===== config.mk =====
export PLATFORM = asap7
export DESIGN_NAME = ptp_xfer
export DESIGN_NICKNAME = d
export VERILOG_FILES = /design/src/rtl/ptp_xfer.sv
export SDC_FILE = /design/constraint.sdc
export NUM_CORES = 1
export LEC_CHECK = 0
export ABC_AREA = 1
export BUFFER_PORTS_ARGS = -buffer_cell BUFx4_ASAP7_75t_R
export CAP_MARGIN = 20
export CORE_MARGIN = 2
export CORE_UTILIZATION = 59
export CORNER = TC
export CTS_BUF_LIST = BUFx2_ASAP7_75t_R
export DETAILED_ROUTE_END_ITERATION = 10
export PLACE_DENSITY_LB_ADDON = 0.25
export REMOVE_ABC_BUFFERS = 1
export SYNTH_ARGS = -nofsm -noshare
export SYNTH_HDL_FRONTEND = slang
export SYNTH_SLANG_ARGS = --single-unit
export TNS_END_PERCENT = 1

===== constraint.sdc =====
# times in ps, capacitances in fF
create_clock -name clk -period 250 [get_ports clk]
set_input_delay 0 -clock clk [delete_from_list [all_inputs] [get_ports clk]]
set_output_delay 0 -clock clk [all_outputs]
set_load 0.5 [all_outputs]

===== src/rtl/ptp_xfer.sv =====
// +----------------------------------------------------------------------------
// | ptp_xfer : beat-serial word assembler (write) and multi-channel word
// |            serialiser (read), both driven by edge-detected strobes.
// | Optional : define PTP_XFER_SYNC_EN for 2-flop strobe synchronisers.
// | Revision : 1.0
// +----------------------------------------------------------------------------
`default_nettype none

module ptp_xfer #(
  parameter int WORD_W = 32,
  parameter int BUS_W  = 8,
  parameter int NCH    = 2
) (
  input  logic                  clk,
  input  logic                  rst_n,
  input  logic                  clear_i,
  input  logic                  wr_strobe_i,
  input  logic [BUS_W-1:0]      wr_data_i,
  output logic [WORD_W-1:0]     word_o,
  output logic                  word_valid_o,
  input  logic                  rd_strobe_i,
  input  logic [NCH*WORD_W-1:0] rd_chan_i,
  output logic [BUS_W-1:0]      rd_data_o,
  output logic                  rd_last_o
);

  localparam int BEATS = WORD_W / BUS_W;
  localparam int TOTAL = NCH * BEATS;
  localparam int CNT_W = $clog2(BEATS);
  localparam int IDX_W = $clog2(TOTAL);
  localparam logic [CNT_W-1:0] LAST_BEAT = CNT_W'(BEATS - 1);
  localparam logic [IDX_W-1:0] LAST_IDX  = IDX_W'(TOTAL - 1);

  logic                    w_wr_s, w_rd_s, w_wr_edge, w_rd_edge;
  logic                    wr_prev_q, rd_prev_q;
  logic [CNT_W-1:0]        wr_cnt_q, wr_cnt_d;
  logic [WORD_W-BUS_W-1:0] stage_q, stage_d;
  logic [WORD_W-1:0]       word_q, word_d;
  logic                    word_valid_q, word_valid_d;
  logic [IDX_W-1:0]        rd_idx_q, rd_idx_d;
  logic                    rd_busy_q, rd_busy_d;
  logic [NCH*WORD_W-1:0]   shadow_q, shadow_d;

`ifdef PTP_XFER_SYNC_EN
  logic [1:0] wr_sync_q, rd_sync_q;

  always_ff @(posedge clk or negedge rst_n) begin
    if (!rst_n) begin
      wr_sync_q <= 2'b00;
      rd_sync_q <= 2'b00;
    end else begin
      wr_sync_q <= {wr_sync_q[0], wr_strobe_i};
      rd_sync_q <= {rd_sync_q[0], rd_strobe_i};
    end
  end

  assign w_wr_s = wr_sync_q[1];
  assign w_rd_s = rd_sync_q[1];
`else
  assign w_wr_s = wr_strobe_i;
  assign w_rd_s = rd_strobe_i;
`endif

  // History resets to 0, so a strobe already high at reset release is an edge.
  assign w_wr_edge = w_wr_s & ~wr_prev_q;
  assign w_rd_edge = w_rd_s & ~rd_prev_q;

  always_comb begin
    wr_cnt_d     = wr_cnt_q;
    stage_d      = stage_q;
    word_d       = word_q;
    word_valid_d = 1'b0;
    rd_idx_d     = rd_idx_q;
    rd_busy_d    = rd_busy_q;
    shadow_d     = rd_busy_q ? shadow_q : rd_chan_i;

    if (clear_i) begin
      wr_cnt_d  = '0;
      stage_d   = '0;
      word_d    = '0;
      rd_idx_d  = '0;
      rd_busy_d = 1'b0;
    end else begin
      if (w_wr_edge) begin
        if (wr_cnt_q == LAST_BEAT) begin
          word_d       = {wr_data_i, stage_q};
          word_valid_d = 1'b1;
          wr_cnt_d     = '0;
        end else begin
          stage_d[int'(wr_cnt_q)*BUS_W +: BUS_W] = wr_data_i;
          wr_cnt_d = wr_cnt_q + CNT_W'(1);
        end
      end
      // Flat index walks beats of a channel first, then the next channel.
      if (w_rd_edge) begin
        if (rd_idx_q == LAST_IDX) begin
          rd_idx_d  = '0;
          rd_busy_d = 1'b0;
        end else begin
          rd_idx_d  = rd_idx_q + IDX_W'(1);
          rd_busy_d = 1'b1;
        end
      end
    end
  end

  always_ff @(posedge clk or negedge rst_n) begin
    if (!rst_n) begin
      wr_prev_q    <= 1'b0;
      rd_prev_q    <= 1'b0;
      wr_cnt_q     <= '0;
      stage_q      <= '0;
      word_q       <= '0;
      word_valid_q <= 1'b0;
      rd_idx_q     <= '0;
      rd_busy_q    <= 1'b0;
      shadow_q     <= '0;
    end else begin
      wr_prev_q    <= w_wr_s;
      rd_prev_q    <= w_rd_s;
      wr_cnt_q     <= wr_cnt_d;
      stage_q      <= stage_d;
      word_q       <= word_d;
      word_valid_q <= word_valid_d;
      rd_idx_q     <= rd_idx_d;
      rd_busy_q    <= rd_busy_d;
      shadow_q     <= shadow_d;
    end
  end

  assign word_o       = word_q;
  assign word_valid_o = word_valid_q;
  assign rd_data_o    = shadow_q[int'(rd_idx_q)*BUS_W +: BUS_W];
  assign rd_last_o    = (rd_idx_q == LAST_IDX);

endmodule

`default_nettype wire


==> results of run 1 <==
[layer usage]
| metal | vias up | part of all wire, % |
|---|---|---|
| M1 | 3150 | - |
| M2 | 4601 | 27 |
| M3 | 832 | 56 |
| M4 | 159 | 12 |
| M5 | 0 | 5.3 |
| M6 | 0 | 0 |
| M7 | - | 0 |
[per-stage QoR]
stage / utilization (%) / TNS [ps] / cell area, sq um / instances
after floorplan: - / -25885 / 102 / 779
after global placement: 72.4 / 0 / 119 / 1007
after detailed placement: 72.4 / 0 / 119 / 1007
after CTS: 83.9 / -406 / 137 / 1256
after global routing: 89.5 / -572 / 147 / 1373
final: 89.5 / -457 / 147 / 1373
[flip-flops by register name (all words and copies together) (netlist names)]
name / cells
shadow_q: 64
word_o: 32
stage_q: 24
rd_idx_q: 3
wr_cnt_q: 2
rd_busy_q: 1
rd_prev_q: 1
word_valid_o: 1
wr_prev_q: 1
[power groups by stage]
stage / registers (uW) / logic, uW / clock network [uW]
after floorplan: 523 / 158 / 0
after global placement: 506 / 244 / 0
after detailed placement: 507 / 248 / 0
after CTS: 493 / 329 / 311
after global routing: 497 / 396 / 341
final: 496 / 384 / 325
[timing repair]
item | CTS | global route
hold buffers | 212 | 115
resized for setup | 19 | 14
setup buffers | 3 | 0
pin swaps | 4 | 13
hold endpoints to repair | 222 | 104
cloned | 3 | 2
setup endpoints to repair | 9 | 9
[tightest hold or removal path, stage by stage]
cell,delay [ps]
BUFx2,15
BUFx2,17
BUFx4,24
BUFx2,18
AO21x1,18
BUFx2,18
[synth_stat cells]
library cell,instances,area [sq um]
AND2x2,18,1.57
AND2x4,1,0.146
AND3x1,4,0.350
AO21x1,67,5.86
AOI21x1,18,2.10
BUFx12f,3,0.787
BUFx2,19,1.39
BUFx3,14,1.22
BUFx4,1,0.102
BUFx6f,1,0.146
DFFASRHQNx1,129,48.9
INVx1,94,4.11
INVx2,2,0.117
INVx4,1,0.0875
NAND2x1,80,7.00
NAND2x2,38,5.54
NOR2x1,87,7.61
NOR2x2,1,0.146
OA21x2,2,0.204
OAI21x1,89,10.4
OR2x2,16,1.40
OR3x1,2,0.175
TIEHIx1,1,0.0437
XOR2x2,1,0.160
[area by class of cell]
type / instances / area (sq um)
tie: 129 / 5.64
multi-input combinational: 424 / 42.6
clock inverter: 9 / 0.554
sequential: 129 / 48.9
inverter: 97 / 4.33
tap: 94 / 2.74
fill: 489 / 17.2
timing repair buffer: 469 / 40.1
clock buffer: 22 / 1.60
[worst max path at each step]
stage	endpoint	slack (ps)
CTS	rd_data_o[7]	-47
global route	rd_data_o[0]	-67
detailed placement	stage_q[23]$_DFFE_PN0P_	19
global placement	stage_q[23]$_DFFE_PN0P_	25
finish	rd_data_o[7]	-54
floorplan	shadow_q[0]$_DFFE_PN0N_	-331
[cells by family after synthesis]
kind of cell	Yosys count
AND/OR/NAND/NOR	247
flip-flops	129
XOR/XNOR	1
buffers and inverters	135
AO/OA/AOI/OAI	176
other	1
==> results.py, run 1 <==
metrics = {
    "timing": {
        "max_freq_mhz": 3290,
        "tightest_slew_ps": 218,
        "post-route-period-util_pct": 122,
        "finalHoldViolCount": 0,
        "setup_viol": 9,
        "setup_slack_ps": -53.8,
        "slew_viol_final": 0,
        "fin_crit_ps": 304,
        "relSlewSlack_pct": 32.0,
        "holdWs_ps": 5.66,
        "rsz0062_at_grt": "yes",
        "fin_skew_ps": 6.63,
    },
    "min_path": {
        "worstHoldPathCells": 6,
        "min_to": "shadow_q[59]$_DFFE_PN0N_",
        "min_path_type": "primary input to flip-flop",
        "hp-start": "rd_chan_i[59]",
    },
    "final_layout": {
        "n_antenna_cell": 0,
        "layout_common_cells": "BUFx2, DFFASRHQNx1, TIEHIx1",
        "final_layout_size_suffix_gt1_share_pct": 45.3,
        "final_nets": 1344,
        "syn2layout_area_growth_pct": 47.2,
        "layout_commonest_cell": "BUFx2",
    },
    "routing": {
        "drt-total-wl_mm": 2.97,
        "drt_iter0_markers": 155,
        "post_drt_via_cell_ratio": 6.37,
        "wl_m2_um": 806,
        "m3_wirelength_mm": 1.66,
        "drtPass1Iterations": 4,
        "drtAntennaViolNets": 0,
        "drcViolationCount": 0,
        "avgRoutedWirePerCell_um": 2.16,
        "via_count": 8742,
        "m4_length_um": 350,
    },
    "power_and_ir_drop": {
        "seqPwrFrac_pct": 41.2,
        "clkPwrFrac_pct": 27.0,
        "p_leak_uw": 0.113,
        "intPower_uw": 761,
        "power_uw": 1210,
        "power_switching_uw": 445,
        "comb_power_share_pct": 31.8,
        "max-vdd-ir-drop_mv": 3.60,
        "switching_share_pct": 36.9,
        "powerDensity_mw_per_mm2": 8230,
    },
    "logic_synthesis": {
        "synthXorXnorAreaFrac_pct": 0.161,
        "syn_avg_cell_area_sq_um": 0.144,
        "netlist_instances": 689,
        "yosys_warnings": 1,
        "synth_cell_types": 24,
        "synthAdderAreaFrac_pct": 0,
        "mappedNetlistArea_sq_um": 99.6,
        "seq_area_frac_synth_pct": 49.1,
        "synth_comb_area_leader": "simple AND/OR/NAND/NOR gates",
        "synth_compound_area_share_pct": 18.6,
        "ys_ff_latch": 129,
        "synth-simple-area-share_pct": 24.0,
    },
    "placement": {
        "gp_congestion": 0.554,
        "pre_cts_ws_ps": 18.7,
        "hpwl_mm": 1.44,
        "port-buffer-count": 118,
    },
    "worst_setup_path": {
        "worstSetupPathType": "flip-flop to primary output",
        "max_stage_delay_ps": 74,
        "critPathTopFamily": "flip-flops",
        "path_cells": "BUFx6f > BUFx12f > AND2x2 > NOR2x1 > OAI21x1 > NAND2x1 > BUFx4f",
        "setup.worst_path.end_class": "primary output",
        "slowest_stage": "DFFASRHQNx1",
        "crit_required_ps": 250,
        "cp_num_buf_inv": 3,
        "critPathLaunchType": "flip-flop",
        "crit_fanout": 14,
        "cp-startpoint": "rd_idx_q[0]$_DFFE_PN0P_",
        "crit_arrival_ps": 304,
        "reg2regPathDepth": 5,
        "reg2reg_setup_slack_ps": 11,
        "critical_path_depth": 7,
        "reg2reg_to": "stage_q[21]$_DFFE_PN0P_",
        "r2r-start": "wr_cnt_q[0]$_DFFE_PN0P_",
    },
    "die": {
        "fp.dieW_um": 17.0,
        "pin_count": 119,
        "fp-row-count": 47,
        "die_height_um": 17.0,
        "die-area_sq_um": 289,
        "initial_core_util_pct": 60.8,
        "core_sq_um": 164,
    },
    "clocking": {
        "cts_buffers": 17,
        "cts_tree": "done",
        "htree_levels": 4,
        "cts_buffer_depth": 2,
        "cts-root-buf": "BUFx2",
        "cts.sinks": 129,
        "path_clk_slew_ps": 36,
        "clock_latency_ps": 83,
    },
    "run": {
        "cap_violations": 0,
    },
    "global_route": {
        "m4_usage_pct": 3.58,
        "m2_usage_pct": 20.1,
        "grt_pass1_vias": 7838,
        "grt_usage_pct": 10.5,
        "grt_max_degree": 92,
        "gr-max-usage-layer": "M3",
        "use_m3_pct": 24.1,
        "grt_pass1_wl_mm": 3.89,
        "overflow": 0,
    },
    "outcome": {
        "violations": "setup timing",
        "status": "complete, but fails checks",
    },
}
Power figures use the tool's default switching activity.
==> run 2: changes to the inputs <==
CORE_UTILIZATION = 53   (was 59)
clock period = 267 ps   (was 250 ps; I/O delays follow)
==> run 2 against run 1 <==
  * The flow still finishes with violations (setup timing)
  * Clock skew grew 0.38 ps
  * Total power is 5.3% lower
  * Sequential power down 6.9%
  * Register-to-register slack better by 3 ps
  * Critical endpoint is now rd_data_o[4]
  * Largest power group unchanged
  * Highest routed layer unchanged
==> results.py, run 2 (synthesis gave the netlist of run 1 again) <==
metrics = {
    "min_path": {
        "min_path_type": "primary input to async pin",
    },
    "routing": {
        "via_count": 8613,
        "drtPass1Iterations": 4,
        "drcViolationCount": 0,
        "drt-total-wl_mm": 2.71,
        "drt_iter0_markers": 204,
        "post_drt_via_cell_ratio": 6.05,
        "drtAntennaViolNets": 0,
        "avgRoutedWirePerCell_um": 1.90,
    },
    "outcome": {
        "status": "complete, but fails checks",
        "violations": "setup timing",
    },
    "placement": {
        "gp_congestion": 0.524,
        "post-place-cells": 1014,
        "hpwl_mm": 1.39,
        "port-buffer-count": 118,
    },
    "power_and_ir_drop": {
        "max-vdd-ir-drop_mv": 4.01,
        "p_leak_uw": 0.115,
        "power_switching_uw": 429,
        "clkPwrFrac_pct": 28.0,
        "comb_power_share_pct": 31.5,
        "seqPwrFrac_pct": 40.5,
        "switching_share_pct": 37.6,
        "intPower_uw": 713,
        "powerDensity_mw_per_mm2": 7640,
    },
    "final_layout": {
        "syn2layout_area_growth_pct": 50.2,
        "layout_commonest_cell": "BUFx2",
        "largest_register": "shadow_q",
        "final_cells": 1423,
        "fill_cells": 770,
        "largest_register_ffs": 64,
        "n_antenna_cell": 0,
        "final_layout_size_suffix_gt1_share_pct": 47.2,
        "final_nets": 1387,
        "layout_common_cells": "BUFx2, DFFASRHQNx1, TIEHIx1",
    },
    "timing": {
        "setup_slack_ps": -33.4,
        "relSlewSlack_pct": 29.5,
        "post-route-period-util_pct": 112,
        "max_freq_mhz": 3330,
        "tns_ps": -245,
        "finalHoldViolCount": 0,
        "fin_skew_ps": 7.01,
        "rsz0062_at_grt": "yes",
        "tightest_slew_ps": 226,
        "fin_crit_ps": 300,
        "slew_viol_final": 0,
        "setup_viol": 9,
    },
    "clocking": {
        "htree_levels": 4,
        "cts_buffer_depth": 2,
        "cts_tree": "done",
        "cts_buffers": 17,
        "cts-root-buf": "BUFx2",
        "path_clk_slew_ps": 39,
        "clock_latency_ps": 84,
        "cts.sinks": 129,
    },
    "worst_setup_path": {
        "slowest_stage": "DFFASRHQNx1",
        "r2r-start": "wr_cnt_q[1]$_DFFE_PN0P_",
        "path_cells": "BUFx6f > BUFx16f > OR2x2 > AOI21x1 > OAI21x1 > NAND2x1 > BUFx4",
        "critPathLaunchType": "flip-flop",
        "crit_required_ps": 267,
        "crit_fanout": 13,
        "crit_arrival_ps": 300,
        "worstSetupPathType": "flip-flop to primary output",
        "reg2reg_to": "stage_q[15]$_DFFE_PN0P_",
        "reg2reg_setup_slack_ps": 14,
        "reg2regPathDepth": 6,
        "max_stage_delay_ps": 66,
        "setup.worst_path.end_class": "primary output",
    },
    "global_route": {
        "grt_pass1_wl_mm": 3.62,
        "grt_usage_pct": 8.77,
        "overflow": 0,
        "grt_pass1_vias": 7233,
        "grt_max_degree": 117,
    },
    "run": {
        "cap_violations": 0,
    },
    "die": {
        "fp.dieW_um": 17.7,
        "initial_core_util_pct": 54.2,
        "fp-row-count": 50,
        "core_sq_um": 184,
        "die_height_um": 17.7,
        "pin_count": 119,
        "die-area_sq_um": 313,
    },
}
==> run 2: changes by cell type in the layout (fill, tap and decap cells not counted) <==
cell / previous run / this run
BUFx2: 349 / 388
BUFx4: 112 / 116
BUFx4f: 6 / 3
INVx4: 1 / 4
INVx5: 0 / 3
BUFx12f: 4 / 2
BUFx3: 7 / 9
BUFx10: 2 / 1
BUFx6f: 9 / 8
INVx3: 3 / 2
INVx6: 0 / 1
==> run 2: metrics by stage <==
step	utilization [%]	hold WS (ps)	setup WS (ps)	power, uW	cell area [sq um]
after floorplan	-	-21.2	-314	638	102
after global placement	64.6	15.1	38.6	705	119
after detailed placement	64.6	15.1	32.8	706	119
after CTS	75.0	-48.1	-31.5	1090	138
after global routing	81.4	-2.47	-52.3	1180	150
final	81.4	5.64	-33.4	1140	150
==> run 2: power groups by stage <==
| stage | Sequential [uW] | Clock [uW] | Combinational [uW] |
|---|---|---|---|
| after global placement | 474 | 0 | 231 |
| after detailed placement | 474 | 0 | 232 |
| after CTS | 460 | 321 | 308 |
| after floorplan | 490 | 0 | 148 |
| after global routing | 464 | 340 | 374 |
| final | 462 | 320 | 359 |
==> run 2: area by class of cell <==
type | count | area, sq um | share of cell area (%)
clock buffers | 17 | 1.24 | 0.829
clock inverters | 15 | 1.18 | 0.790
inverters | 97 | 4.32 | 2.89
multi-input cells | 424 | 42.6 | 28.5
flip-flops and latches | 129 | 48.9 | 32.7
well taps | 100 | 2.92 | 1.95
tie cells | 129 | 5.64 | 3.77
repair buffers | 512 | 42.7 | 28.5
==> run 2: worst max path at each step <==
stage	start	endpoint	slack [ps]	depth (start not counted)
finish	rd_idx_q[0]$_DFFE_PN0P_	rd_data_o[4]	-33	7
CTS	rd_idx_q[0]$_DFFE_PN0P_	rd_data_o[3]	-31	7
global placement	wr_cnt_q[0]$_DFFE_PN0P_	stage_q[22]$_DFFE_PN0P_	39	5
global route	rd_idx_q[0]$_DFFE_PN0P_	rd_data_o[3]	-52	7
detailed placement	wr_cnt_q[0]$_DFFE_PN0P_	stage_q[17]$_DFFE_PN0P_	33	5
floorplan	rd_busy_q$_DFFE_PN0P_	shadow_q[0]$_DFFE_PN0N_	-314	2
==> run 2: timing repair <==
item	4_1_cts	5_1_grt
endpoints found under the hold margin	234	107
setup buffers	2	0
gates cloned	3	1
pin swaps	2	1
setup endpoints to repair	9	9
resized for setup	22	2
hold buffers	212	159
==> run 2: layer usage <==
| metal | wire, um | global-route usage (%) | part of all wire [%] |
|---|---|---|---|
| M2 | 804 | 18.0 | 30 |
| M3 | 1510 | 19.2 | 56 |
| M4 | 298 | 3.18 | 11 |
| M5 | 95 | 2.15 | 3.5 |
| M6 | 0 | 0 | 0 |
| M7 | 0 | 0 | 0 |
==> run 2: critical path, delay by kind of cell (launching register included) <==
family	cells	cell delay, ps
AO/OA/AOI/OAI	2	27
buffers and inverters	3	76
AND/OR/NAND/NOR	2	43
flip-flops	1	66
==> run 3: changes to the inputs <==
ABC_AREA = 0   (was 1)
CORE_MARGIN = not set   (was 2)
==> run 3 against run 2 <==
  * The run still ends with setup timing unresolved
  * Synthesized area is 11% lower
  * Utilization grew 1.2 points
  * Wire length decreased by 10%
  * Final cell count decreased by 13%
  * Critical endpoint is now rd_data_o[5]
==> results.py, run 3 <==
metrics = {
    "outcome": {
        "status": "complete, but fails checks",
        "violations": "setup timing",
    },
    "final_layout": {
        "stdcell_area_sq_um": 135,
        "fin_util_pct": 82.6,
        "layout_commonest_cell": "BUFx2",
        "layout_common_cells": "BUFx2, DFFASRHQNx1, TIEHIx1",
        "syn2layout_area_growth_pct": 52.1,
        "largest_register": "shadow_q",
        "n_antenna_cell": 0,
        "final_layout_size_suffix_gt1_share_pct": 51.5,
        "final_nets": 1212,
        "largest_register_ffs": 64,
    },
    "worst_setup_path": {
        "reg2reg_to": "stage_q[23]$_DFFE_PN0P_",
        "setup.worst_path.end_class": "primary output",
        "r2r-start": "wr_cnt_q[0]$_DFFE_PN0P_",
        "cp-startpoint": "rd_idx_q[0]$_DFFE_PN0P_",
        "reg2reg_setup_slack_ps": 19,
        "critPathLaunchType": "flip-flop",
        "crit_arrival_ps": 323,
        "worstSetupPathType": "flip-flop to primary output",
        "crit_fanout": 14,
        "crit_required_ps": 267,
        "reg2regPathDepth": 5,
        "critPathCapture": "rd_data_o[5]",
    },
    "die": {
        "die-area_sq_um": 223,
        "initial_core_util_pct": 54.3,
        "die_height_um": 14.9,
        "pin_count": 119,
        "fp.dieW_um": 14.9,
        "fp-row-count": 47,
        "core_sq_um": 163,
    },
    "placement": {
        "gp_congestion": 0.593,
        "port-buffer-count": 118,
        "dpl_cell_area_sq_um": 106,
        "hpwl_mm": 1.22,
    },
    "routing": {
        "drtPass1Iterations": 4,
        "wl_m2_um": 747,
        "m4_length_um": 289,
        "avgRoutedWirePerCell_um": 1.96,
        "m3_wirelength_mm": 1.29,
        "drcViolationCount": 0,
        "drt-total-wl_mm": 2.44,
        "drtAntennaViolNets": 0,
        "via_count": 7984,
        "post_drt_via_cell_ratio": 6.43,
        "drt_iter0_markers": 204,
    },
    "run": {
        "cap_violations": 0,
    },
    "timing": {
        "setup_viol": 9,
        "setup_slack_ps": -56.5,
        "holdWs_ps": 3.79,
        "relSlewSlack_pct": 20.9,
        "post-route-period-util_pct": 121,
        "rsz0062_at_grt": "yes",
        "fin_skew_ps": 6.80,
        "fin_crit_ps": 323,
        "slew_viol_final": 0,
        "tightest_slew_ps": 253,
        "tns_ps": -367,
        "finalHoldViolCount": 0,
        "max_freq_mhz": 3090,
    },
    "logic_synthesis": {
        "netlist.area_leader.share_pct": 55.2,
        "synth_cell_types": 26,
        "yosys.area.top_type": "DFFASRHQNx1",
        "mappedNetlistArea_sq_um": 88.6,
        "ys_ff_latch": 129,
        "synth_ff_type": "DFFASRHQNx1",
        "seq_area_frac_synth_pct": 55.2,
        "syn_avg_cell_area_sq_um": 0.160,
        "async_flop_share_pct": 100,
        "netlist_instances": 552,
        "yosysMostFrequentCell": "DFFASRHQNx1",
        "synthTopCellsByArea": "DFFASRHQNx1, AO21x1, OAI22x1",
        "yosys-top-cells-count": "DFFASRHQNx1, AO21x1, INVx1",
        "yosys_warnings": 1,
    },
    "clocking": {
        "cts_buffers": 17,
        "cts.sinks": 129,
        "path_clk_slew_ps": 39,
        "cts-root-buf": "BUFx2",
        "cts_buffer_depth": 2,
        "clock_latency_ps": 82,
        "cts_tree": "done",
        "htree_levels": 4,
    },
    "global_route": {
        "grt_max_degree": 95,
        "overflow": 0,
        "grt_pass1_vias": 6591,
        "grt_usage_pct": 10.8,
        "grt_pass1_wl_mm": 3.15,
    },
    "min_path": {
        "min_path_type": "primary input to flip-flop",
    },
    "power_and_ir_drop": {
        "powerDensity_mw_per_mm2": 8120,
        "max-vdd-ir-drop_mv": 3.02,
        "p_leak_uw": 0.101,
    },
}
[run 3: cell count changes after synthesis, sizes merged, moves of 5 or more]
cell,change
AND2,+15
OA211,+26
OR2,-13
AOI211,+8
NAND2,-79
OAI22,+40
AOI21,-17
AND3,+5
OR3,+10
OA21,+8
NOR2,-33
OAI21,-88
INV,-38
AO21,+12
[run 3: area by class of cell]
| cell class | count | area, sq um |
|---|---|---|
| Tap cell | 94 | 2.74 |
| Inverter | 59 | 2.65 |
| Tie cell | 129 | 5.64 |
| Clock buffer | 21 | 1.53 |
| Sequential cell | 129 | 48.9 |
| Timing Repair Buffer | 478 | 39.8 |
| Clock inverter | 11 | 0.787 |
| Multi-Input combinational cell | 321 | 32.6 |
| Fill cell | 602 | 28.4 |
[run 3: layer usage]
layer | track usage, % | part of all wire (%)
M7 | 0 | 0
M6 | 0 | 0
M5 | 3.41 | 4.5
M4 | 3.21 | 12
M3 | 22.2 | 53
M2 | 24.3 | 31
[run 3: worst max-delay path, stage by stage, from the launching register on]
cell	delay (ps)
DFFASRHQNx1	64
BUFx6f	26
BUFx12f	22
AND2x2	22
AO21x1	21
OAI22x1	17
OR3x1	37
BUFx4	28
[run 3: power by group]
group | switching, uW | leakage (uW) | total (uW) | internal (uW)
Sequential | 28.1 | 0.0207 | 457 | 428
Clock | 217 | 0.00225 | 310 | 93.0
Combinational | 140 | 0.0778 | 328 | 188
Total | 385 | 0.101 | 1090 | 709
[run 3: logic make-up (layout without fill, tap and decap cells)]
| logic type | after synthesis | count (layout) | share of synthesized area, % |
|---|---|---|---|
| AO/OA/AOI/OAI | 165 | 165 | 20.8 |
| XOR/XNOR | 2 | 2 | 0.362 |
| buffers and inverters | 101 | 569 | 8.23 |
| flip-flops | 129 | 129 | 55.2 |
| other | 1 | 129 | 0.0494 |
| AND/OR/NAND/NOR | 154 | 154 | 15.3 |
[run 3: how the worst min path moves through the flow]
stage                       start                  endpoint  cells past startpoint  slack (ps)
floorplan                   rst_n     rd_busy_q$_DFFE_PN0P_                      0         -21
global placement      rd_strobe_i       rd_prev_q$_DFF_PN0_                      1          14
detailed placement    rd_strobe_i       rd_prev_q$_DFF_PN0_                      1          14
CTS                 rd_chan_i[38]  shadow_q[38]$_DFFE_PN0N_                      2         -61
global route        rd_chan_i[62]  shadow_q[62]$_DFFE_PN0N_                      6        -0.2
finish              rd_chan_i[62]  shadow_q[62]$_DFFE_PN0N_                      6           4
[run 3: what timing repair did]
item | 4_1_cts | 5_1_grt
gates resized for setup | 19 | 0
hold buffers | 182 | 157
endpoints found under the hold margin | 213 | 92
pin swaps | 2 | 1
setup buffers | 4 | 0
setup endpoints to repair | 9 | 9
[run 3: metrics by stage]
stage	cells	total power, uW	setup slack (ps)
after floorplan	638	609	-403
after global placement	867	676	32.7
after detailed placement	867	679	28.2
after CTS	1085	1030	-42.8
after global routing	1242	1120	-65.4
final	1242	1090	-56.5
